## config.mk

```make
export PLATFORM = ihp-sg13g2
export DESIGN_NAME = uart_tx
export DESIGN_NICKNAME = d
export VERILOG_FILES = /design/src/rtl/uart_pkg.sv /design/src/rtl/uart_tx.sv
export SDC_FILE = /design/constraint.sdc
export NUM_CORES = 1
export LEC_CHECK = 0
export CAP_MARGIN = 20
export CORE_AREA = 20 20 83 86
export CTS_CLUSTER_DIAMETER = 150
export CTS_CLUSTER_SIZE = 6
export DETAILED_ROUTE_END_ITERATION = 6
export DIE_AREA = 0 0 103 106
export DONT_BUFFER_PORTS = 1
export PLACE_DENSITY = 0.75
export SLEW_MARGIN = 10
export SYNTH_ARGS = -nofsm -noshare
export SYNTH_HDL_FRONTEND = slang
export SYNTH_SLANG_ARGS = --single-unit
```

## constraint.sdc

```tcl
create_clock -name clk -period 1.3 [get_ports clk]
set_input_delay 0.26 -clock clk [delete_from_list [all_inputs] [get_ports clk]]
set_output_delay 0.26 -clock clk [all_outputs]
set_load 0.005 [all_outputs]
```

## src/rtl/uart_pkg.sv

```systemverilog
// Shared UART definitions: FSM state encoding, parity mode codes and the
// parity helper, reused by the transmitter and the future receiver.
package uart_pkg;

  localparam logic [2:0] ST_IDLE  = 3'd0;
  localparam logic [2:0] ST_START = 3'd1;
  localparam logic [2:0] ST_DATA  = 3'd2;
  localparam logic [2:0] ST_PAR   = 3'd3;
  localparam logic [2:0] ST_STOP  = 3'd4;

  localparam int PAR_NONE = 0;
  localparam int PAR_EVEN = 1;
  localparam int PAR_ODD  = 2;

  // Parity bit for a data word zero-extended to 8 bits (zero padding does
  // not change the XOR, so any DBIT in 5..8 can use it).
  function automatic logic parity_bit(input logic [7:0] data, input int mode);
    logic p;
    p = ^data;
    if (mode == PAR_ODD) begin
      p = ~p;
    end else begin
      p = p;
    end
    return p;
  endfunction

endpackage

```

## src/rtl/uart_tx.sv

```systemverilog
// UART transmitter: start bit, DBIT data bits LSB first, optional parity
// bit, stop period. Bit timing comes from an external oversample strobe.
module uart_tx
  import uart_pkg::*;
#(
  parameter int DBIT       = 8,
  parameter int OVERSAMPLE = 16,
  parameter int SB_TICK    = 16,
  parameter int PARITY     = 0
) (
  input  logic            clk,
  input  logic            reset_n,
  input  logic            s_tick,
  input  logic            tx_start,
  input  logic [DBIT-1:0] din,
  output logic            tx_ready,
  output logic            tx_done_tick,
  output logic            tx
);

  // The tick counter must hold the last tick of the longest state.
  localparam int TICK_MAX = (OVERSAMPLE > SB_TICK) ? OVERSAMPLE : SB_TICK;
  localparam int TW       = $clog2(TICK_MAX);
  localparam int BW       = $clog2(DBIT + 1);

  localparam logic [TW-1:0] OS_LAST  = TW'(OVERSAMPLE - 1);
  localparam logic [TW-1:0] SB_LAST  = TW'(SB_TICK - 1);
  localparam logic [TW-1:0] TICK_ONE = TW'(1);
  localparam logic [BW-1:0] BIT_LAST = BW'(DBIT - 1);
  localparam logic [BW-1:0] BIT_ONE  = BW'(1);

  logic [2:0]      state_r, state_s;
  logic [TW-1:0]   tick_r, tick_s;
  logic [BW-1:0]   bit_r, bit_s;
  logic [DBIT-1:0] shift_r, shift_s;
  logic            par_r, par_s;
  logic            tx_r, tx_s;
  logic            ready_r;
  logic            done_r, done_s;
  logic [7:0]      din_ext_s;

  assign din_ext_s = 8'(din);

  // Next-state logic: counters only move on s_tick, except the IDLE launch.
  always_comb begin
    state_s = state_r;
    tick_s  = tick_r;
    bit_s   = bit_r;
    shift_s = shift_r;
    par_s   = par_r;
    done_s  = 1'b0;
    case (state_r)
      ST_IDLE: begin
        if (tx_start) begin
          state_s = ST_START;
          tick_s  = '0;
          bit_s   = '0;
          shift_s = din;
          par_s   = parity_bit(din_ext_s, PARITY);
        end else begin
          state_s = ST_IDLE;
        end
      end
      ST_START: begin
        if (s_tick) begin
          if (tick_r == OS_LAST) begin
            tick_s  = '0;
            state_s = ST_DATA;
          end else begin
            tick_s = tick_r + TICK_ONE;
          end
        end else begin
          tick_s = tick_r;
        end
      end
      ST_DATA: begin
        if (s_tick) begin
          if (tick_r == OS_LAST) begin
            tick_s  = '0;
            shift_s = {1'b0, shift_r[DBIT-1:1]};
            bit_s   = bit_r + BIT_ONE;
            if (bit_r == BIT_LAST) begin
              if (PARITY != PAR_NONE) begin
                state_s = ST_PAR;
              end else begin
                state_s = ST_STOP;
              end
            end else begin
              state_s = ST_DATA;
            end
          end else begin
            tick_s = tick_r + TICK_ONE;
          end
        end else begin
          tick_s = tick_r;
        end
      end
      ST_PAR: begin
        if (s_tick) begin
          if (tick_r == OS_LAST) begin
            tick_s  = '0;
            state_s = ST_STOP;
          end else begin
            tick_s = tick_r + TICK_ONE;
          end
        end else begin
          tick_s = tick_r;
        end
      end
      ST_STOP: begin
        if (s_tick) begin
          if (tick_r == SB_LAST) begin
            tick_s  = '0;
            state_s = ST_IDLE;
            done_s  = 1'b1;
          end else begin
            tick_s = tick_r + TICK_ONE;
          end
        end else begin
          tick_s = tick_r;
        end
      end
      default: begin
        state_s = ST_IDLE;
      end
    endcase
  end

  // Line level for the state being entered, so tx can be a plain register.
  always_comb begin
    tx_s = 1'b1;
    case (state_s)
      ST_IDLE:  tx_s = 1'b1;
      ST_START: tx_s = 1'b0;
      ST_DATA:  tx_s = shift_s[0];
      ST_PAR:   tx_s = par_s;
      ST_STOP:  tx_s = 1'b1;
      default:  tx_s = 1'b1;
    endcase
  end

  // State, datapath and output registers; reset leaves the line idle.
  always_ff @(posedge clk or negedge reset_n) begin
    if (!reset_n) begin
      state_r <= ST_IDLE;
      tick_r  <= '0;
      bit_r   <= '0;
      shift_r <= '0;
      par_r   <= 1'b0;
      tx_r    <= 1'b1;
      ready_r <= 1'b1;
      done_r  <= 1'b0;
    end else begin
      state_r <= state_s;
      tick_r  <= tick_s;
      bit_r   <= bit_s;
      shift_r <= shift_s;
      par_r   <= par_s;
      tx_r    <= tx_s;
      ready_r <= (state_s == ST_IDLE);
      done_r  <= done_s;
    end
  end

  assign tx           = tx_r;
  assign tx_ready     = ready_r;
  assign tx_done_tick = done_r;

endmodule

```

==> results.json, run 1 <==
{
  "ant_nets": 0,
  "fin_setup_tns_ps": 0,
  "grt.overflow.total": 0,
  "metal3WireLength_microns": 1490,
  "cts_setup_buffers": 0,
  "p_sw_frac": 0.226,
  "syn_inst": 130,
  "hold_class": "input pin to async pin",
  "metal4WireLength_microns": 69,
  "ys_warn_count": 1,
  "tightestPinTransition_ps": 170,
  "grt_pass1_wl_microns": 5270,
  "cts_root_buf": "buf_2",
  "grt_pass1_vias": 862,
  "nNetsFinal": 148,
  "powerDensity_nw_per_um2": 895,
  "synth_nets": 142,
  "netlist_top_cells_area": "dfrbpq_1 (51%), nand2_1 (6.9%), xnor2_1 (4.6%)",
  "clk_path_buf_depth": 2,
  "drv_fanout": 0,
  "vias_per_cell": 6.54,
  "clock_skew_ps": 8.33,
  "slew_headroom": 0.932,
  "yosysSeqAreaShare": 0.512,
  "slew_viol_final": 0,
  "n_tap_cell": 0,
  "clock_latency_ps": 200,
  "worstPathRequired_ps": 1390,
  "die_w_microns": 103,
  "crit_type": "flip-flop to flip-flop",
  "wl_per_cell_microns": 23.5,
  "synth_compound_area_frac": 0.117,
  "layout_common_cells": "dfrbpq_1 (23), nand2_1 (21), nor2_1 (10)",
  "dieArea_sq_um": 10900,
  "drc": 0,
  "coreArea_sq_um": 3770,
  "synth.area.mux_share": 0.0173,
  "gp_congestion": 0.511,
  "start_util": 0.584,
  "final_common_cell": "dfrbpq_1",
  "h-tree-depth": 2,
  "rows": 16,
  "synth_ff_type": "dfrbpq_1",
  "drt_iter0_drc": 48,
  "pwr-share-comb": 0.188,
  "p_clk_frac": 0.113,
  "grtUsageTotal": 0.0446,
  "timing.final.crit_share": 0.927,
  "setup_slack_ps": 95.1,
  "chipHeight_microns": 106,
  "antenna_cells": 0,
  "synth_comb_area_leader": "simple AND/OR/NAND/NOR gates",
  "path_max_fanout": 8,
  "period_minus_slack_ps": 1200,
  "postCtsResizedCells": 0,
  "yosys.area_share.simple": 0.241,
  "syn_to_final_growth_pct": -0.0000908,
  "hold_viol": 0,
  "p_leak_uw": 0.107,
  "synth_top_area_frac": 0.512,
  "path_clk_slew_ps": 70,
  "synth-xor-area-share": 0.0593,
  "num-fill-cells": 205,
  "ctsHoldBuffers": 0,
  "preCtsSetupSlack_ps": 57.4,
  "synth-seq-cells": 23,
  "antenna_found_initial": 0,
  "yosysTopAreaCell": "dfrbpq_1",
  "hpwl_microns": 2370,
  "internal-power_uw": 1530,
  "clock-sinks": 23,
  "crit_path_start_kind": "flip-flop",
  "irDropWorstVdd_mv": 4.59,
  "drt-metal2-wl_microns": 1620,
  "syn_area_sq_um": 2200,
  "first_pass_iters": 4,
  "numCtsBuffers": 5,
  "ys_types": 30,
  "port_buffers": 0,
  "cap_violations": 0,
  "grt_max_degree": 24,
  "avgSynthCellArea_sq_um": 16.9,
  "cts_tree": "done",
  "drive_gt1_frac": 0.0741,
  "status": "finished, final reports clean",
  "via_count": 883,
  "arrival_ps": 1290,
  "io_pins": 15,
  "pwr-share-seq": 0.699,
  "critPathCaptureType": "flip-flop",
  "setup_violations": 0,
  "rsz0062_at_grt": "no",
  "switchingPower_uw": 446,
  "routed_wl_microns": 3180,
  "fmax_ghz": 0.830
}
-- worst paths after layout --
path / endpoint / slack [ps] / cells past startpoint / start
min: shift_r[6] / 150 / 0 / reset_n
max reg2reg: shift_r[7] / 100 / 6 / tick_r[1]
max in group asynchronous: tx_ready / 1120 / 0 / reset_n
min reg2reg: shift_r[3] / 300 / 2 / shift_r[3]
min in group clk: shift_r[7] / 150 / 2 / din[7]
max: shift_r[7] / 100 / 6 / tick_r[1]
-- area by class of cell --
cell class | instances | area [sq um] | area share
Clock buffer | 5 | 45.4 | 0.0206
Inverter | 6 | 32.7 | 0.0148
Clock inverter | 1 | 5.44 | 0.00247
Sequential cell | 23 | 1130 | 0.512
Timing Repair Buffer | 5 | 36.3 | 0.0165
Multi-Input combinational cell | 95 | 956 | 0.434
-- power groups by stage --
stage	Combinational, uW	Sequential [uW]	Clock [uW]
global placement	361	1390	0
finish	370	1380	224
global route	427	1400	263
detailed placement	373	1400	0
floorplan	319	1370	0
CTS	374	1380	229
-- state kept, by name, indices dropped and copies added, names as in the netlist --
register	count
tx_ready	1
tx_done_tick	1
bit_r	4
par_r	1
tick_r	4
shift_r	8
tx	1
state_r	3
-- cell usage after synthesis (3+ instances only) --
cell      count
a22oi_1       8
nand2_1      21
o21ai_1       8
nor3_1        3
inv_1         6
a21oi_1       6
nand3_1       3
nor2_1       10
a221oi_1      3
nand2b_1      4
dfrbpq_1     23
xnor2_1       7
and3_1        3
-- worst max-delay path, stage by stage, from the launching register on --
cell and delay (ps):
dfrbpq_1 230, and4_2 210, and4_1 190, buf_1 130
buf_1 180, nand2b_1 110, o21ai_1 50
-- through the flow --
step	total power [uW]	util	cells	hold WS (ps)	instance area [sq um]
after floorplan	1690	-	130	266	2200
after global placement	1750	0.570	129	275	2150
after detailed placement	1770	0.570	129	279	2150
after CTS	1980	0.584	135	148	2200
after global routing	2090	0.584	135	121	2200
final	1970	0.584	135	151	2200
-- logic make-up (layout without fill, tap and decap cells) --
kind of cell	after synthesis	count (layout)
and+or+nand+nor	59	59
AOI/OAI and AO/OA	25	25
DFF	23	23
buffers and inverters	12	17
xor gates and xnor gates	9	9
muxes	2	2
-- per-layer routing --
layer   vias to the layer above  global-route usage  share of wire
Metal5                        -                   0              0
Metal4                        0                   0          0.022
Metal3                       23              0.0704           0.47
Metal2                      386               0.114           0.51
Metal1                      474                   -              -
Note: power is estimated with default switching activity, not from simulation.
==> run 2: changes to the inputs <==
Settings changed: PLACE_DENSITY 0.75 to not set, PLACE_DENSITY_LB_ADDON set to 0.25.
==> run 2 against run 1 <==
  * Clock power barely moved
  * Setup slack got worse by 4.5 ps
  * Critical path depth fell by 1
  * Cell count did not move
  * Non-clock buffer count did not move
  * Cell area barely moved
  * Critical path type unchanged
  * Critical endpoint is now tx
==> results.json, run 2 (synthesized netlist as in run 1, its figures left out) <==
{
  "instances_no_fill": 135,
  "hold_viol": 0,
  "drv_fanout": 0,
  "antenna_found_initial": 0,
  "fmax_ghz": 0.827,
  "cap_violations": 0,
  "crit_type": "flip-flop to flip-flop",
  "r2r_setup_slack_ps": 90,
  "path_max_fanout": 5,
  "io_pins": 15,
  "setup_violations": 0,
  "num-fill-cells": 213,
  "cts_tree": "done",
  "path_clk_slew_ps": 70,
  "hold_class": "input pin to async pin",
  "cts_root_buf": "buf_2",
  "slew_headroom": 0.927,
  "h-tree-depth": 2,
  "top_regs": "shift_r (8), bit_r (4), tick_r (4)",
  "slew_viol_final": 0,
  "rows": 16,
  "timing.final.crit_share": 0.930,
  "tightestPinTransition_ps": 184,
  "powerDensity_nw_per_um2": 904,
  "grt.overflow.total": 0,
  "port_buffers": 0,
  "start_util": 0.584,
  "grtUsageTotal": 0.0462,
  "syn_to_final_growth_pct": 0.0825,
  "rsz0062_at_grt": "no",
  "grt_max_degree": 24,
  "largest_reg_flops": 8,
  "gp_congestion": 0.508,
  "arrival_ps": 1280,
  "clock_latency_ps": 200,
  "crit_path_start": "tick_r[1]",
  "status": "finished, final reports clean",
  "irDropWorstVdd_mv": 9.92,
  "ant_nets": 0,
  "holdWs_ps": 151,
  "antenna_cells": 0,
  "clock-sinks": 23,
  "metal4WireLength_microns": 95,
  "nNetsFinal": 148,
  "final_common_cell": "dfrbpq_1",
  "chipHeight_microns": 106,
  "clock_skew_ps": 13.0,
  "r2r_start": "tick_r[1]",
  "p_total_uw": 1990,
  "drive_gt1_frac": 0.0815,
  "layout_common_cells": "dfrbpq_1 (23), nand2_1 (21), nor2_1 (10)",
  "routed_wl_microns": 3400,
  "drt_iter0_drc": 30,
  "drc": 0,
  "first_pass_iters": 4,
  "grt_pass1_wl_microns": 5560,
  "die_w_microns": 103,
  "crit_path_start_kind": "flip-flop",
  "dieArea_sq_um": 10900,
  "vias_per_cell": 6.82,
  "dp_cells": 129,
  "worstPathRequired_ps": 1370,
  "coreArea_sq_um": 3770,
  "hpwl_microns": 2590,
  "fin_util": 0.584,
  "period_minus_slack_ps": 1210,
  "n_tap_cell": 0,
  "fin_setup_tns_ps": 0,
  "p_leak_uw": 0.106,
  "wl_per_cell_microns": 25.2,
  "numCtsBuffers": 5,
  "clk_path_buf_depth": 2,
  "critPathCaptureType": "flip-flop",
  "via_count": 921,
  "grt_pass1_vias": 906,
  "regMostFlops": "shift_r",
  "drt-metal2-wl_microns": 1770,
  "metal3WireLength_microns": 1530
}
[run 2: changes by cell type in the layout (fill, tap and decap cells not counted)]
cell and change:
buf_1 -1, buf_2 +1
[run 2: through the flow]
| step | setup slack, ps | area, sq um |
|---|---|---|
| after floorplan | 70.6 | 2200 |
| after global placement | 86.7 | 2150 |
| after detailed placement | 50.9 | 2150 |
| after CTS | 76.7 | 2200 |
| after global routing | 22.1 | 2200 |
| final | 90.6 | 2200 |
[run 2: area by class of cell]
type | count | area [sq um] | share of cell area
flip-flops and latches | 23 | 1130 | 0.511
repair buffers | 5 | 38.1 | 0.0173
clock buffers | 5 | 45.4 | 0.0206
inverters | 6 | 32.7 | 0.0148
multi-input cells | 95 | 956 | 0.434
clock inverters | 1 | 5.44 | 0.00247
[run 2: worst max-delay path, stage by stage, from the launching register on]
cell and delay (ps):
dfrbpq_1 240, and4_2 210, and4_1 190, mux2_2 200, nor4_1 160, nor4_2 80
[run 2: worst paths after layout]
path	end	cells after the start
min in group clk	shift_r[0]	2
min	tick_r[2]	0
min reg2reg	shift_r[2]	2
max reg2reg	tx	5
max	tx	5
max in group asynchronous	shift_r[0]	0
[run 2: repair_timing]
action | CTS | global route
setup buffers | 0 | 0
hold buffers | 0 | 0
setup endpoints to repair | 0 | 4
gates resized for setup | 0 | 1
hold endpoints to repair | 0 | 0
[run 2: per-layer routing]
layer	vias up	share of wire	GRT usage
Metal2	424	0.52	0.123
Metal4	0	0.028	0
Metal5	-	0	0
Metal1	474	-	-
Metal3	23	0.45	0.0701
[run 2: report_power, final]
group	internal (uW)	switching [uW]
Clock	79.4	145
Sequential	1270	112
Combinational	172	210
Total	1530	468
==> run 3: changes to the inputs <==
Settings changed: CELL_PAD_IN_SITES_DETAIL_PLACEMENT set to 1, CELL_PAD_IN_SITES_GLOBAL_PLACEMENT set to 2, CORE_AREA 20 20 83 86 to not set, CORE_MARGIN set to 20, CORE_UTILIZATION set to 44, DIE_AREA 0 0 103 106 to not set.
Clock period 1.3 ns to 1.55 ns, I/O delays scaled along.
==> run 3 against run 2 <==
  * Critical path type unchanged
  * Clock-buffer cell count did not move
  * Cell count unchanged
  * Hold slack better by 62 ps
  * Largest cell class unchanged
  * Sequential share of layout area is 0.62 points lower
  * Cell area up 1.2%
  * Flip-flop and latch count did not move
  * Via count down 3.8%
  * Register-to-register slack better by 170 ps
==> results.json, run 3 (synthesized netlist as in run 1, its figures left out) <==
{
  "p_leak_uw": 0.155,
  "port_buffers": 0,
  "fin_setup_tns_ps": 0,
  "hold_class": "input pin to async pin",
  "cts_root_buf": "buf_4",
  "crit_type": "flip-flop to flip-flop",
  "p_clk_frac": 0.142,
  "rows": 18,
  "drive_gt1_frac": 0.0815,
  "die_w_microns": 111,
  "cts_setup_buffers": 0,
  "layout_common_cells": "dfrbpq_1 (23), nand2_1 (21), nor2_1 (10)",
  "nNetsFinal": 148,
  "n_tap_cell": 0,
  "switchingPower_uw": 390,
  "antenna_found_initial": 0,
  "crit_path_start_kind": "flip-flop",
  "dp_cells": 129,
  "wl_per_cell_microns": 26.7,
  "postCtsResizedCells": 0,
  "cap_violations": 0,
  "clock_latency_ps": 190,
  "grt.overflow.total": 0,
  "grt_pass1_vias": 946,
  "io_pins": 15,
  "grt_pass1_wl_microns": 5930,
  "path_max_fanout": 6,
  "h-tree-depth": 2,
  "drt_iter0_drc": 48,
  "hold_viol": 0,
  "largest_reg_flops": 8,
  "hpwl_microns": 2770,
  "powerDensity_nw_per_um2": 775,
  "drc": 0,
  "ant_nets": 0,
  "rsz0062_at_grt": "no",
  "numCtsBuffers": 5,
  "multiInputGateArea_sq_um": 956,
  "clock-sinks": 23,
  "first_pass_iters": 3,
  "grt_max_degree": 24,
  "syn_to_final_growth_pct": 1.32,
  "arrival_ps": 1360,
  "via_count": 886,
  "path_clk_slew_ps": 40,
  "slew_headroom": 0.918,
  "internal-power_uw": 1340,
  "irDropWorstVdd_mv": 4.42,
  "chipHeight_microns": 111,
  "slew_viol_final": 0,
  "ctsHoldBuffers": 0,
  "period_minus_slack_ps": 1290,
  "coreArea_sq_um": 4800,
  "clock_skew_ps": 5.44,
  "clk_path_buf_depth": 2,
  "vias_per_cell": 6.56,
  "status": "finished, final reports clean",
  "antenna_cells": 0,
  "routed_wl_microns": 3610,
  "dieArea_sq_um": 12300,
  "timing.final.crit_share": 0.833,
  "p_total_uw": 1730,
  "tightestPinTransition_ps": 205,
  "grtUsageTotal": 0.0440,
  "setup_violations": 0,
  "gp_congestion": 0.502,
  "cts_tree": "done",
  "final_common_cell": "dfrbpq_1",
  "critPathCaptureType": "flip-flop",
  "pwr-share-seq": 0.674,
  "p_sw_frac": 0.226,
  "worstPathRequired_ps": 1620,
  "instances_no_fill": 135,
  "pwr-share-comb": 0.184,
  "top_regs": "shift_r (8), bit_r (4), tick_r (4)",
  "regArea_sq_um": 1130,
  "regMostFlops": "shift_r",
  "fmax_ghz": 0.774,
  "drv_fanout": 0,
  "num-fill-cells": 341,
  "fin_util": 0.465,
  "start_util": 0.459
}
-- run 3: cell types whose count changed in the layout (fill, tap and decap cells not counted) --
| cell | before | now |
|---|---|---|
| buf_4 | 0 | 5 |
| buf_2 | 6 | 1 |
-- run 3: power by group through the flow --
stage / registers (uW) / clock network (uW) / logic (uW)
after floorplan: 1150 / 0 / 267
after global placement: 1170 / 0 / 307
after detailed placement: 1180 / 0 / 320
after CTS: 1170 / 253 / 322
after global routing: 1180 / 278 / 362
final: 1170 / 245 / 318
-- run 3: cell type report --
| type | instances | share of cell area |
|---|---|---|
| clock buffers | 5 | 0.0325 |
| clock inverters | 1 | 0.00244 |
| inverters | 6 | 0.0146 |
| multi-input cells | 95 | 0.428 |
| flip-flops and latches | 23 | 0.505 |
| repair buffers | 5 | 0.0171 |
-- run 3: critical path, stage by stage, from the launching register on --
cell and delay (ps):
dfrbpq_1 220, and4_2 210, and4_1 250, mux2_2 220, nor4_1 180, nor4_2 80
-- run 3: worst paths after layout --
path	start	end	slack, ps	depth (start not counted)
max reg2reg	tick_r[1]	tx	260	5
min	reset_n	tick_r[1]	210	0
max in group asynchronous	reset_n	tx	1310	0
min in group clk	din[7]	shift_r[7]	220	2
min reg2reg	shift_r[3]	shift_r[3]	290	2
max	tick_r[1]	tx	260	5
-- run 3: layer usage --
layer | part of all wire | GRT usage | routed length [microns] | vias up
Metal1 | - | - | - | 474
Metal2 | 0.53 | 0.107 | 1900 | 412
Metal3 | 0.47 | 0.0730 | 1710 | 0
Metal4 | 0 | 0 | 0 | 0
Metal5 | 0 | 0 | 0 | -
-- run 3: stage by stage --
step	worst slack, ps	hold WS, ps	cell area [sq um]
2_1_floorplan	271	266	2200
3_3_place_gp	242	276	2150
3_5_place_dp	186	282	2150
4_1_cts	267	215	2230
5_1_grt	175	201	2230
6_report	259	213	2230
